<file path="src/rtl/fft_pkg.sv">
// Shared constants and tracker state encoding for the FFT magnitude/peak stage.
package fft_pkg;
    localparam int NBINS_DEF = 128;
    localparam int DW_DEF    = 8;
    localparam int IDXW_DEF  = 7;

    localparam int RE_MSB = 15;
    localparam int RE_LSB = 8;
    localparam int IM_MSB = 7;
    localparam int IM_LSB = 0;

    typedef enum logic [2:0] {
        ST_IDLE   = 3'b001,
        ST_ACC    = 3'b010,
        ST_REPORT = 3'b100
    } state_e;
endpackage

</file>
<file path="src/rtl/fft_mag_peak_if.sv">
// Bin input stream plus power stream and peak report outputs of fft_mag_peak.
interface fft_mag_peak_if
    import fft_pkg::*;
#(
    parameter int DW   = DW_DEF,
    parameter int IDXW = IDXW_DEF
);
    logic            in_valid;
    logic [2*DW-1:0] in_data;
    logic            mag_valid;
    logic [2*DW-1:0] mag_out;
    logic [IDXW-1:0] mag_idx;
    logic            peak_valid;
    logic [IDXW-1:0] peak_idx;
    logic [2*DW-1:0] peak_mag;
    logic            busy;

    modport master (
        output in_valid, in_data,
        input  mag_valid, mag_out, mag_idx, peak_valid, peak_idx, peak_mag, busy
    );

    modport slave (
        input  in_valid, in_data,
        output mag_valid, mag_out, mag_idx, peak_valid, peak_idx, peak_mag, busy
    );
endinterface

</file>
<file path="src/rtl/fft_mag_sq.sv">
// Two-stage re^2 + im^2 pipeline; bin index and valid travel alongside the data.
module fft_mag_sq
    import fft_pkg::*;
#(
    parameter int DW   = DW_DEF,
    parameter int IDXW = IDXW_DEF
) (
    input  logic            clk,
    input  logic            rst,
    input  logic            in_valid,
    input  logic [2*DW-1:0] in_data,
    input  logic [IDXW-1:0] in_idx,
    output logic            s1_valid,
    output logic            mag_valid,
    output logic [2*DW-1:0] mag_out,
    output logic [IDXW-1:0] mag_idx
);
    // Squares are kept at 2*DW-1 bits: (-128)^2 = 16384 needs the extra bit.
    logic signed [DW-1:0]   re_s, im_s;
    logic signed [2*DW-2:0] re_x_s, im_x_s, re_p_s, im_p_s;
    logic [2*DW-2:0]        re_sq_r, im_sq_r;
    logic [IDXW-1:0]        idx1_r, idx2_r;
    logic                   v1_r, v2_r;
    logic [2*DW-1:0]        mag_r;

    // Sign-extend the components and square them.
    always_comb begin
        re_s   = in_data[RE_MSB:RE_LSB];
        im_s   = in_data[IM_MSB:IM_LSB];
        re_x_s = {{(DW-1){re_s[DW-1]}}, re_s};
        im_x_s = {{(DW-1){im_s[DW-1]}}, im_s};
        re_p_s = re_x_s * re_x_s;
        im_p_s = im_x_s * im_x_s;
    end

    // Stage 1: register the squares and the sideband.
    always_ff @(posedge clk) begin
        if (rst) begin
            v1_r    <= 1'b0;
            re_sq_r <= {(2*DW-1){1'b0}};
            im_sq_r <= {(2*DW-1){1'b0}};
            idx1_r  <= {IDXW{1'b0}};
        end else begin
            v1_r <= in_valid;
            if (in_valid) begin
                re_sq_r <= re_p_s;
                im_sq_r <= im_p_s;
                idx1_r  <= in_idx;
            end
        end
    end

    // Stage 2: sum of squares; cannot overflow 2*DW bits.
    always_ff @(posedge clk) begin
        if (rst) begin
            v2_r   <= 1'b0;
            mag_r  <= {(2*DW){1'b0}};
            idx2_r <= {IDXW{1'b0}};
        end else begin
            v2_r <= v1_r;
            if (v1_r) begin
                mag_r  <= {1'b0, re_sq_r} + {1'b0, im_sq_r};
                idx2_r <= idx1_r;
            end
        end
    end

    assign s1_valid  = v1_r;
    assign mag_valid = v2_r;
    assign mag_out   = mag_r;
    assign mag_idx   = idx2_r;
endmodule

</file>
<file path="src/rtl/fft_mag_peak.sv">
// Per-bin power stream and per-frame peak tracker behind the 128-point FFT.
// Optional macro FFT_PEAK_HALF_SPECTRUM_EN restricts the peak search to bins 1..NBINS/2-1.
module fft_mag_peak
    import fft_pkg::*;
#(
    parameter int NBINS = NBINS_DEF,
    parameter int DW    = DW_DEF,
    parameter int IDXW  = IDXW_DEF
) (
    input  logic          clk,
    input  logic          rst,
    fft_mag_peak_if.slave bus
);
    logic [IDXW-1:0] bin_cnt_r, bin_cnt_next_s;
    logic            s1_valid_s, mag_valid_s, in_range_s, report_s, in_flight_s, busy_r, busy_next_s;
    logic [2*DW-1:0] mag_s, cand_mag_r, cand_mag_next_s, peak_mag_r;
    logic [IDXW-1:0] mag_idx_s, cand_idx_r, cand_idx_next_s, peak_idx_r;
    state_e          state_r, state_next_s;

`ifdef FFT_PEAK_HALF_SPECTRUM_EN
    localparam logic [IDXW-1:0] FIRST_IDX = IDXW'(1);
    localparam logic [IDXW-1:0] LAST_IDX  = IDXW'(NBINS/2 - 1);
    assign in_range_s = (mag_idx_s != {IDXW{1'b0}}) && (mag_idx_s <= LAST_IDX);
`else
    localparam logic [IDXW-1:0] FIRST_IDX = {IDXW{1'b0}};
    localparam logic [IDXW-1:0] LAST_IDX  = IDXW'(NBINS - 1);
    assign in_range_s = 1'b1;
`endif

    fft_mag_sq #(.DW(DW), .IDXW(IDXW)) u_mag_sq (
        .clk       (clk),
        .rst       (rst),
        .in_valid  (bus.in_valid),
        .in_data   (bus.in_data),
        .in_idx    (bin_cnt_r),
        .s1_valid  (s1_valid_s),
        .mag_valid (mag_valid_s),
        .mag_out   (mag_s),
        .mag_idx   (mag_idx_s)
    );

    // Bin counter next value and the busy look-ahead.
    always_comb begin
        bin_cnt_next_s = bin_cnt_r;
        if (bus.in_valid) begin
            bin_cnt_next_s = bin_cnt_r + IDXW'(1);
        end else begin
            bin_cnt_next_s = bin_cnt_r;
        end
        busy_next_s = (bin_cnt_next_s != {IDXW{1'b0}}) || bus.in_valid || s1_valid_s;
        in_flight_s = bus.in_valid || (bin_cnt_r != {IDXW{1'b0}}) || s1_valid_s || mag_valid_s;
    end

    // Candidate update; the report uses this value so the last bin is included.
    always_comb begin
        cand_mag_next_s = cand_mag_r;
        cand_idx_next_s = cand_idx_r;
        report_s        = mag_valid_s && (mag_idx_s == LAST_IDX);
        if (mag_valid_s && in_range_s && ((mag_idx_s == FIRST_IDX) || (mag_s > cand_mag_r))) begin
            cand_mag_next_s = mag_s;
            cand_idx_next_s = mag_idx_s;
        end else begin
            cand_mag_next_s = cand_mag_r;
            cand_idx_next_s = cand_idx_r;
        end
    end

    // Tracker FSM next state.
    always_comb begin
        state_next_s = state_r;
        case (state_r)
            ST_IDLE: begin
                if (report_s)          state_next_s = ST_REPORT;
                else if (bus.in_valid) state_next_s = ST_ACC;
                else                   state_next_s = ST_IDLE;
            end
            ST_ACC, ST_REPORT: begin
                if (report_s)         state_next_s = ST_REPORT;
                else if (in_flight_s) state_next_s = ST_ACC;
                else                  state_next_s = ST_IDLE;
            end
            default: state_next_s = ST_IDLE;
        endcase
    end

    // State, counter, candidate and held peak registers.
    always_ff @(posedge clk) begin
        if (rst) begin
            state_r    <= ST_IDLE;
            bin_cnt_r  <= {IDXW{1'b0}};
            busy_r     <= 1'b0;
            cand_mag_r <= {(2*DW){1'b0}};
            cand_idx_r <= {IDXW{1'b0}};
            peak_mag_r <= {(2*DW){1'b0}};
            peak_idx_r <= {IDXW{1'b0}};
        end else begin
            state_r    <= state_next_s;
            bin_cnt_r  <= bin_cnt_next_s;
            busy_r     <= busy_next_s;
            cand_mag_r <= cand_mag_next_s;
            cand_idx_r <= cand_idx_next_s;
            if (report_s) begin
                peak_mag_r <= cand_mag_next_s;
                peak_idx_r <= cand_idx_next_s;
            end
        end
    end

    assign bus.mag_valid  = mag_valid_s;
    assign bus.mag_out    = mag_s;
    assign bus.mag_idx    = mag_idx_s;
    assign bus.peak_valid = state_r[2];
    assign bus.peak_idx   = peak_idx_r;
    assign bus.peak_mag   = peak_mag_r;
    assign bus.busy       = busy_r;
endmodule
</file>
<file path="src/flat_wrapper.sv">
// flat-port wrapper written by rule: the top's interface ports become plain ports
module fft_mag_peak_flat import fft_pkg::*;
#(
    parameter int NBINS = NBINS_DEF,
    parameter int DW    = DW_DEF,
    parameter int IDXW  = IDXW_DEF
)
  (clk, rst, bus_in_valid, bus_in_data, bus_mag_valid, bus_mag_out, bus_mag_idx, bus_peak_valid, bus_peak_idx, bus_peak_mag, bus_busy);
  fft_mag_peak_if #(.DW(DW), .IDXW(IDXW)) bus_i ();
  input  logic clk;
  input  logic rst;
  input wire logic [$bits(bus_i.in_valid)-1:0] bus_in_valid;
  input wire logic [$bits(bus_i.in_data)-1:0] bus_in_data;
  output wire logic [$bits(bus_i.mag_valid)-1:0] bus_mag_valid;
  output wire logic [$bits(bus_i.mag_out)-1:0] bus_mag_out;
  output wire logic [$bits(bus_i.mag_idx)-1:0] bus_mag_idx;
  output wire logic [$bits(bus_i.peak_valid)-1:0] bus_peak_valid;
  output wire logic [$bits(bus_i.peak_idx)-1:0] bus_peak_idx;
  output wire logic [$bits(bus_i.peak_mag)-1:0] bus_peak_mag;
  output wire logic [$bits(bus_i.busy)-1:0] bus_busy;
  assign bus_i.in_valid = bus_in_valid;
  assign bus_i.in_data = bus_in_data;
  assign bus_mag_valid = bus_i.mag_valid;
  assign bus_mag_out = bus_i.mag_out;
  assign bus_mag_idx = bus_i.mag_idx;
  assign bus_peak_valid = bus_i.peak_valid;
  assign bus_peak_idx = bus_i.peak_idx;
  assign bus_peak_mag = bus_i.peak_mag;
  assign bus_busy = bus_i.busy;
  fft_mag_peak #(.NBINS(NBINS), .DW(DW), .IDXW(IDXW)) u_core (.clk(clk), .rst(rst), .bus(bus_i));
endmodule
</file>
<file path="config.mk">
export PLATFORM = ihp-sg13g2
export DESIGN_NAME = fft_mag_peak_flat
export DESIGN_NICKNAME = d
export VERILOG_FILES = /design/src/rtl/fft_pkg.sv /design/src/rtl/fft_mag_peak_if.sv /design/src/rtl/fft_mag_sq.sv /design/src/rtl/fft_mag_peak.sv /design/src/flat_wrapper.sv
export SDC_FILE = /design/constraint.sdc
export NUM_CORES = 1
export LEC_CHECK = 0
export BUFFER_PORTS_ARGS = -buffer_cell sg13g2_buf_2
export CAP_MARGIN = 20
export CORE_UTILIZATION = 56
export CTS_CLUSTER_DIAMETER = 150
export DETAILED_ROUTE_END_ITERATION = 8
export PLACE_DENSITY = 0.81
export SYNTH_ARGS = -nofsm -noshare
export SYNTH_HDL_FRONTEND = slang
export SYNTH_HIERARCHICAL = 1
export SYNTH_SLANG_ARGS = --single-unit
</file>
<file path="constraint.sdc">
create_clock -name clk -period 4 [get_ports clk]
set_input_delay 0.8 -clock clk [delete_from_list [all_inputs] [get_ports clk]]
set_output_delay 0.8 -clock clk [all_outputs]
set_load 0.01 [all_outputs]
</file>
==> flow_metrics.tcl, run 1 <==
set metrics [dict create \
    die_h_um 213 \
    drive_gt1_frac 0.0830 \
    num_rows 46 \
    postPlaceCellArea_mm2 0.0188 \
    synth-compound-area-share 0.204 \
    n_antenna_cell 0 \
    first_global_vias 9422 \
    end_kind "flop" \
    ctsLongestPathBuffers 3 \
    antenna_found_initial 0 \
    critPathKind "in2reg" \
    synth-simple-area-share 0.277 \
    nFillCells 1612 \
    relSlewSlack 0.793 \
    io_buffers 67 \
    cp_data_arrival_time_ns 3.11 \
    leakage_nw 754 \
    yosysTopAreaCellShare 0.324 \
    grt_pass1_wl_mm 57.3 \
    power.total_w 0.00408 \
    clk_latency_ns 0.37 \
    initial_core_util 0.575 \
    grtUsageTotal 0.103 \
    metal4WireLength_mm 2.08 \
    fin_nets 1612 \
    tightest_slew_ns 0.520 \
    synth-xor-area-share 0.103 \
    r2r_end "u_core/cand_mag_r[9]" \
    wire_per_inst_um 21.9 \
    synthFlopType "dfrbpq_1" \
    wl_metal3_mm 14.6 \
    use_metal3 0.149 \
    reg2reg_slack_ns 1.68 \
    die-area_mm2 0.0453 \
    numCtsBuffers 49 \
    grt-ovfl-total 0 \
    fmax_mhz 350 \
    yosysSeqAreaShare 0.324 \
    violations "fanout limit" \
    yosys_warnings 5 \
    reg2reg_from "u_core/u_mag_sq/mag_out[10]" \
    metal2_length_mm 18.4 \
    required_ns 4.25 \
    vias_per_cell 6.22 \
    wl_mm 35.1 \
    hold_viol_final 0 \
    crit_path_max_fanout 8 \
    grt_start_max_net_pins 17 \
    yosysMostFrequentCell "nand2_1" \
    ir_drop_mv 5.52 \
    dr.pass1.iters 4 \
    finalSetupTns_ns 0 \
    synthMuxAreaShare 0.0144 \
    drc_errors 0 \
    synth_seq_cells 117 \
    vias 9962 \
    status "finished, violations left" \
    synth_largest_area_cell "dfrbpq_1" \
    fanout_violations 1 \
    globalRoutemetal4Util 0.00234 \
    synth_cells 1362 \
    min_period_ns 2.86 \
    maxCapViolCount 0 \
    r2r_cells 10 \
    holdBufCountCts 0 \
    stdcell_area_mm2 0.0204 \
    synth.area.top_cells "dfrbpq_1 32%, xnor2_1 7.7%, nand2_1 7.6%" \
    synth_comb_area_leader "simple AND/OR/NAND/NOR gates" \
    taps 0 \
    finalSetupViolCount 0 \
    fp.coreArea_mm2 0.0308 \
    clock_skew_ns 0.0124 \
    use_metal2 0.273 \
    area_delta_synth_final_pct 15.2 \
    clkSinkCount 117 \
    yosysUniqueCellTypes 39 \
    holdCritPathClass "reg2reg" \
    rsz0062_at_grt "no" \
    detail-route-antenna-nets 0 \
    ios 68 \
    cp-start-kind "input port" \
    busiest_layer "Metal2" \
    cts-htree-levels 5 \
    whs_endpoint "u_core/u_mag_sq/mag_idx[4]" \
    cts_tree "done" \
    powerDensity_mw_per_mm2 200 \
    cts-resized-gates 0 \
    syn_avg_cell_area_um2 13.0 \
    die_w_um 213 \
    place_congestion 0.498 \
    worstHoldStart "u_core/u_mag_sq/idx1_r[4]" \
    clk_pin_slew_ns 0.02 \
    cts.root.buffer_cell "buf_8" \
    synth_common_cells "186 x nand2_1, 146 x nor2_1, 134 x a21oi_1" \
    syn_area_mm2 0.0177 \
    post-cts-setup-buffers 0 \
    period_share 0.715 \
    dp_hpwl_mm 26.7 \
    drt_iter0_markers 819 \
    whs_path_depth 2 \
    drv_slew 0 \
]
-- stage by stage --
stage                     setup WS (ns)  std cells  hold WS [ns]  utilization
after floorplan                    1.31       1477         0.278            -
after global placement            0.904       1542         0.286        0.612
after detailed placement          0.791       1542         0.290        0.612
after CTS                          1.17       1602         0.303        0.662
after global routing              0.945       1602         0.316        0.662
final                              1.14       1602         0.299        0.662
-- per-layer routing --
metal / part of all wire / up-vias
Metal4: 0.059 / 5
Metal3: 0.42 / 405
Metal2: 0.52 / 4459
Metal1: - / 5093
Metal5: 0.00040 / -
-- how the worst max path moves through the flow --
stage | startpoint | end | slack [ns] | depth (start not counted)
after global routing | bus_in_data[6] | u_core/u_mag_sq/im_sq_r[13] | 0.95 | 14
after global placement | bus_in_data[6] | u_core/u_mag_sq/im_sq_r[14] | 0.90 | 14
after floorplan | bus_in_data[0] | u_core/u_mag_sq/im_sq_r[14] | 1.31 | 14
final | bus_in_data[6] | u_core/u_mag_sq/im_sq_r[14] | 1.14 | 14
after CTS | bus_in_data[6] | u_core/u_mag_sq/im_sq_r[14] | 1.17 | 14
after detailed placement | bus_in_data[6] | u_core/u_mag_sq/im_sq_r[14] | 0.79 | 14
-- layout make-up --
| type | count | area [µm²] | area share |
|---|---|---|---|
| multi-input cells | 1083 | 10600 | 0.519 |
| flip-flops and latches | 117 | 5730 | 0.281 |
| clock buffers | 49 | 1500 | 0.0737 |
| repair buffers | 171 | 1360 | 0.0668 |
| tie cells | 117 | 849 | 0.0416 |
| inverters | 54 | 299 | 0.0147 |
| clock inverters | 11 | 59.9 | 0.00294 |
-- flip-flops by register name, indices dropped and copies added, names as in the netlist --
| register | flops |
|---|---|
| u_core/bus.busy | 1 |
| u_core/u_mag_sq/mag_idx | 7 |
| u_core/cand_mag_r | 16 |
| u_core/u_mag_sq/re_sq_r | 14 |
| u_core/bin_cnt_r | 7 |
| u_core/state_r | 3 |
| u_core/u_mag_sq/mag_out | 16 |
| u_core/u_mag_sq/im_sq_r | 14 |
| u_core/u_mag_sq/s1_valid | 1 |
| u_core/bus.peak_mag | 16 |
| u_core/bus.peak_idx | 7 |
| u_core/u_mag_sq/idx1_r | 7 |
| u_core/u_mag_sq/mag_valid | 1 |
| u_core/cand_idx_r | 7 |
-- cell families (layout without fill, tap and decap cells) --
group	Yosys count	after routing
compound gates	358	358
xor+xnor	126	126
buf+inv	160	285
flops	117	117
mux	14	14
other cells	2	117
simple gates	585	585
-- cell usage in the layout (no fill, tap or decap) --
cell	netlist	layout
mux2_1	14	14
xnor2_1	94	94
dfrbpq_1	117	117
o21ai_1	129	129
buf_8	7	33
a221oi_1	39	39
nor4_1	14	14
nor2b_2	1	1
xor2_1	32	32
and3_2	3	3
nor3_1	33	33
buf_16	1	16
inv_2	3	3
nand3_1	31	31
a21oi_2	3	3
or3_1	5	5
or2_1	9	9
nand2b_2	1	1
or4_1	1	1
and2_1	32	32
nand3b_1	6	6
nor4_2	1	1
and4_1	2	2
nand4_1	25	25
buf_1	65	104
nand2_1	186	186
nor2_2	1	1
nor2b_1	41	41
buf_2	18	67
a21oi_1	134	134
a22oi_1	30	30
nand2_2	4	4
nor2_1	146	146
tiehi	2	117
and3_1	6	6
a21o_1	23	23
inv_1	51	62
nand2b_1	37	37
-- worst max-delay path, stage by stage --
cell	delay, ns
buf_2	0.09
buf_1	0.13
a22oi_1	0.09
o21ai_1	0.30
xnor2_1	0.21
xor2_1	0.15
xnor2_1	0.15
xnor2_1	0.26
mux2_1	0.22
a221oi_1	0.15
nor4_1	0.08
a221oi_1	0.23
a21oi_1	0.12
a21o_1	0.11
-- report_power, final --
part	switching (W)	internal, W	total, W
Sequential	0.0000567	0.00166	0.00172
Clock	0.000458	0.00119	0.00165
Combinational	0.000417	0.000296	0.000713
Total	0.000932	0.00315	0.00408
(Power assumes the default switching activity.)
==> run 2: changes to the inputs <==
- PLACE_DENSITY: 0.81 -> 0.84
- clock period: 4 -> 2.41 ns (I/O delays scaled with it)
==> run 2 against run 1 <==
Effect of this change: the flow still finishes with violations (fanout limit); utilization grew 3.3 points; clock skew is 0.0033 ns lower; clock-buffer cell count unchanged; register-to-register slack worse by 1.5 ns; sequential cell count unchanged; wire length grew 6.4%; setup slack worse by 0.97 ns; via count increased by 6.0%; die area unchanged.
==> flow_metrics.tcl, run 2 (same netlist as run 1, synthesis figures left out) <==
set metrics [dict create \
    status "finished, violations left" \
    violations "fanout limit" \
    dp_hpwl_mm 28.0 \
    die_w_um 213 \
    cp_data_arrival_time_ns 2.43 \
    leakage_nw 722 \
    drc_errors 0 \
    drive_gt1_frac 0.0922 \
    power.total_w 0.00692 \
    drv_slew 0 \
    globalRoutemetal4Util 0.00478 \
    fin_nets 1735 \
    tightest_slew_ns 0.326 \
    cts_tree "done" \
    cp-start-kind "flop" \
    dpl.cell_count 1663 \
    end_kind "flop" \
    drt_iter0_markers 795 \
    clkSinkCount 117 \
    hold_viol_final 0 \
    taps 0 \
    fp.coreArea_mm2 0.0308 \
    cts.root.buffer_cell "buf_8" \
    use_metal2 0.296 \
    num_rows 46 \
    whs_path_depth 2 \
    ctsLongestPathBuffers 3 \
    place_congestion 0.500 \
    r2r_cells 9 \
    numCtsBuffers 49 \
    ir_drop_mv 4.88 \
    io_buffers 67 \
    die-area_mm2 0.0453 \
    grtUsageTotal 0.110 \
    final_common_cell "buf_1" \
    reg2reg_slack_ns 0.17 \
    final_cells 1725 \
    powerDensity_mw_per_mm2 323 \
    cts-resized-gates 0 \
    postPlaceCellArea_mm2 0.0198 \
    antenna_found_initial 0 \
    grt_start_max_net_pins 17 \
    critPathKind "reg2reg" \
    maxCapViolCount 0 \
    period_share 0.928 \
    fmax_mhz 447 \
    use_metal3 0.156 \
    rsz0062_at_grt "no" \
    wl_mm 37.3 \
    fin_hold_ws_ns 0.301 \
    holdCritPathClass "reg2reg" \
    die_h_um 213 \
    vias 10555 \
    ios 68 \
    area_delta_synth_final_pct 20.9 \
    detail-route-antenna-nets 0 \
    initial_core_util 0.575 \
    busiest_layer "Metal2" \
    n_antenna_cell 0 \
    finalSetupViolCount 0 \
    first_global_vias 10044 \
    clock_skew_ns 0.00909 \
    min_period_ns 2.24 \
    crit_path_max_fanout 8 \
    required_ns 2.60 \
    relSlewSlack 0.870 \
    wire_per_inst_um 21.6 \
    final_core_util 0.695 \
    clk_pin_slew_ns 0.03 \
    cts-htree-levels 5 \
    final_cell_mix "201 x buf_1, 186 x nand2_1, 146 x nor2_1, 134 x a21oi_1, 129 x o21ai_1" \
    stdcell_area_mm2 0.0214 \
    vias_per_cell 6.12 \
    grt_pass1_wl_mm 61.1 \
    fanout_violations 1 \
    dr.pass1.iters 5 \
    clk_latency_ns 0.37 \
    grt-ovfl-total 0 \
]
[run 2: final timing paths]
path                               startpoint                        end
setup / recovery  u_core/u_mag_sq/mag_out[15]     u_core/bus.peak_mag[4]
hold / removal      u_core/u_mag_sq/idx1_r[6]  u_core/u_mag_sq/idx1_r[6]
hold reg to reg     u_core/u_mag_sq/idx1_r[6]  u_core/u_mag_sq/idx1_r[6]
setup reg to reg  u_core/u_mag_sq/mag_out[15]     u_core/bus.peak_mag[4]
[run 2: critical path, cell delays in order (launching register included)]
cell	delay, ns
dfrbpq_1	0.27
xor2_1	0.13
nor4_1	0.26
nand3_1	0.30
nor4_1	0.21
nor2b_1	0.14
a21oi_2	0.20
nor2_2	0.14
buf_1	0.18
a221oi_1	0.26
[run 2: area by class of cell]
cell class	instances	area [µm²]
fillers	1470	9390
clock inverters	11	59.9
inverters	54	299
tie cells	117	849
repair buffers	294	2370
multi-input cells	1083	10600
clock buffers	49	1500
flip-flops and latches	117	5730
[run 2: what timing repair did]
action,in CTS,in global routing
hold buffers,0,0
setup buffers,0,2
setup endpoints to repair,0,1
[run 2: report_power, final]
| group | switching [W] | internal (W) |
|---|---|---|
| clock | 0.000784 | 0.00198 |
| sequential | 0.0000936 | 0.00276 |
| combinational | 0.000731 | 0.000572 |
[run 2: per-layer routing]
metal	share of wire	routed length, µm	vias up
Metal5	0.00059	22	-
Metal1	-	-	5343
Metal2	0.52	19600	4717
Metal3	0.40	15000	493
Metal4	0.072	2700	2
[run 2: per-stage QoR]
step	setup TNS [ns]	worst slack, ns
3_3_place_gp	-0.0335	-0.0140
4_1_cts	0	0.230
2_1_floorplan	0	0.0381
3_5_place_dp	-0.357	-0.0767
6_report	0	0.174
5_1_grt	0	0.0252
==> run 3: changes to the inputs <==
- PLACE_DENSITY: 0.84 -> 0.81
==> run 3 against run 2 <==
Effect of this change: cell count increased by 0.70%; combinational power hardly changed; wire length is 1.2% lower; critical path depth increased by 5; non-clock buffer count increased by 12; critical path type is now in2reg; sequential cell count unchanged; first-iteration DRC count fell by 13%; via count is 0.49% lower; global-route usage fell by 0.20 points; the flow still finishes with violations (fanout limit); design area grew 0.36%; critical endpoint is now u_core/u_mag_sq/im_sq_r[14].
==> flow_metrics.tcl, run 3 (same netlist as run 1, synthesis figures left out) <==
set metrics [dict create \
    path_cells "buf_2 -> buf_1 -> buf_1 -> buf_1 -> buf_1 -> and2_1 -> a221oi_1 -> nor3_1 -> xnor2_1 -> nand3_1 -> and2_1 -> a221oi_1 -> a21oi_1 -> a21o_1" \
    die_w_um 213 \
    cpPeakStageDelay_ns 0.20 \
    metal4WireLength_mm 1.92 \
    dp_hpwl_mm 27.9 \
    min_period_ns 2.16 \
    wl_mm 36.9 \
    drv_slew 0 \
    holdCritPathClass "reg2reg" \
    cp-start-kind "input port" \
    metal2_length_mm 19.9 \
    wl_metal3_mm 15.0 \
    grt_pass1_wl_mm 60.2 \
    clk_latency_ns 0.38 \
    fin_nets 1747 \
    die-area_mm2 0.0453 \
    grt-ovfl-total 0 \
    hold_viol_final 0 \
    ir_drop_mv 9.41 \
    cts_tree "done" \
    multi_input_area_mm2 0.0106 \
    cts.root.buffer_cell "buf_8" \
    finalSetupViolCount 0 \
    path_buf_inv 5 \
    final_common_cell "buf_1" \
    whs_path_depth 2 \
    critPathKind "in2reg" \
    n_antenna_cell 0 \
    area_delta_synth_final_pct 21.4 \
    r2r_end "u_core/bus.peak_idx[6]" \
    end_kind "flop" \
    fp.coreArea_mm2 0.0308 \
    first_global_vias 9972 \
    postPlaceCellArea_mm2 0.0199 \
    cts-htree-levels 5 \
    crit_path_max_fanout 8 \
    cts-resized-gates 0 \
    reg2reg_slack_ns 0.29 \
    fanout_violations 1 \
    stdcell_area_mm2 0.0215 \
    clk_pin_slew_ns 0.02 \
    violations "fanout limit" \
    crit_start "bus_in_data[7]" \
    path_delay_family "buffers and inverters" \
    clkSinkCount 117 \
    drc_errors 0 \
    antenna_found_initial 0 \
    power.total_w 0.00695 \
    fmax_mhz 464 \
    period_share 0.894 \
    final_cell_mix "221 x buf_1, 186 x nand2_1, 146 x nor2_1, 134 x a21oi_1, 129 x o21ai_1" \
    maxCapViolCount 0 \
    status "finished, violations left" \
    numCtsBuffers 49 \
    vias 10503 \
    post-cts-setup-buffers 0 \
    leakage_nw 711 \
    place_congestion 0.480 \
    num_rows 46 \
    ctsLongestPathBuffers 3 \
    tightest_slew_ns 0.305 \
    r2r_cells 9 \
    worstHoldStart "u_core/u_mag_sq/idx1_r[3]" \
    detail-route-antenna-nets 0 \
    die_h_um 213 \
    cp_data_arrival_time_ns 2.42 \
    taps 0 \
    slowest_stage "a221oi_1" \
    holdBufCountCts 0 \
    grtUsageTotal 0.108 \
    path_common_cell "buf_1" \
    ios 68 \
    vias_per_cell 6.05 \
    reg2reg_from "u_core/u_mag_sq/mag_out[15]" \
    seqCellArea_mm2 0.00573 \
    dr.pass1.iters 5 \
    powerDensity_mw_per_mm2 323 \
    drive_gt1_frac 0.0869 \
    whs_endpoint "u_core/u_mag_sq/mag_idx[3]" \
    clock_skew_ns 0.0280 \
    grt_start_max_net_pins 17 \
    nFillCells 1519 \
    finalSetupTns_ns 0 \
    fin_hold_ws_ns 0.292 \
    initial_core_util 0.575 \
    postLayoutSetupSlackWorst_ns 0.255 \
    rsz0062_at_grt "no" \
    drt_iter0_markers 691 \
    place_ws_ns -0.106 \
    required_ns 2.67 \
    wire_per_inst_um 21.2 \
    io_buffers 67 \
    relSlewSlack 0.878 \
]
run 3: cell types whose count changed in the layout (fill, tap and decap cells not counted):
cell	previous run	this run
buf_1	201	221
buf_2	87	80
buf_4	2	0
buf_8	37	38
run 3: cell type report:
| cell class | instances | area share |
|---|---|---|
| clock buffers | 49 | 0.0700 |
| multi-input cells | 1083 | 0.493 |
| inverters | 54 | 0.0139 |
| flip-flops and latches | 117 | 0.267 |
| repair buffers | 306 | 0.114 |
| clock inverters | 11 | 0.00279 |
| tie cells | 117 | 0.0395 |
run 3: power by group:
group,internal (W),switching (W)
clock network,0.00198,0.000802
logic,0.000577,0.000735
registers,0.00276,0.0000972
total,0.00531,0.00163
run 3: how the worst max path moves through the flow:
stage               cells past startpoint                          end  slack (ns)
finish                                 14  u_core/u_mag_sq/im_sq_r[14]        0.25
detailed placement                     14  u_core/u_mag_sq/im_sq_r[14]       -0.11
global route                           16  u_core/u_mag_sq/re_sq_r[10]        0.07
floorplan                              14  u_core/u_mag_sq/im_sq_r[14]        0.04
CTS                                    14  u_core/u_mag_sq/im_sq_r[14]        0.27
global placement                       14  u_core/u_mag_sq/im_sq_r[14]       -0.02
run 3: tightest hold or removal path: cells and delay by family, from the launching register on:
kind / cells / cell delay (ns)
AND/OR/NAND/NOR: 1 / 0.04
AO/OA/AOI/OAI: 1 / 0.05
flip-flops: 1 / 0.17
run 3: per-layer routing:
metal	part of all wire	track usage	vias to the layer above
Metal3	0.41	0.154	377
Metal1	-	-	5367
Metal4	0.052	0.000390	7
Metal5	0.00092	0	-
Metal2	0.54	0.294	4752
run 3: metrics by stage:
stage	std cells	utilization
2_1_floorplan	1477	-
3_3_place_gp	1677	0.647
3_5_place_dp	1677	0.647
4_1_cts	1737	0.698
5_1_grt	1737	0.698
6_report	1737	0.698
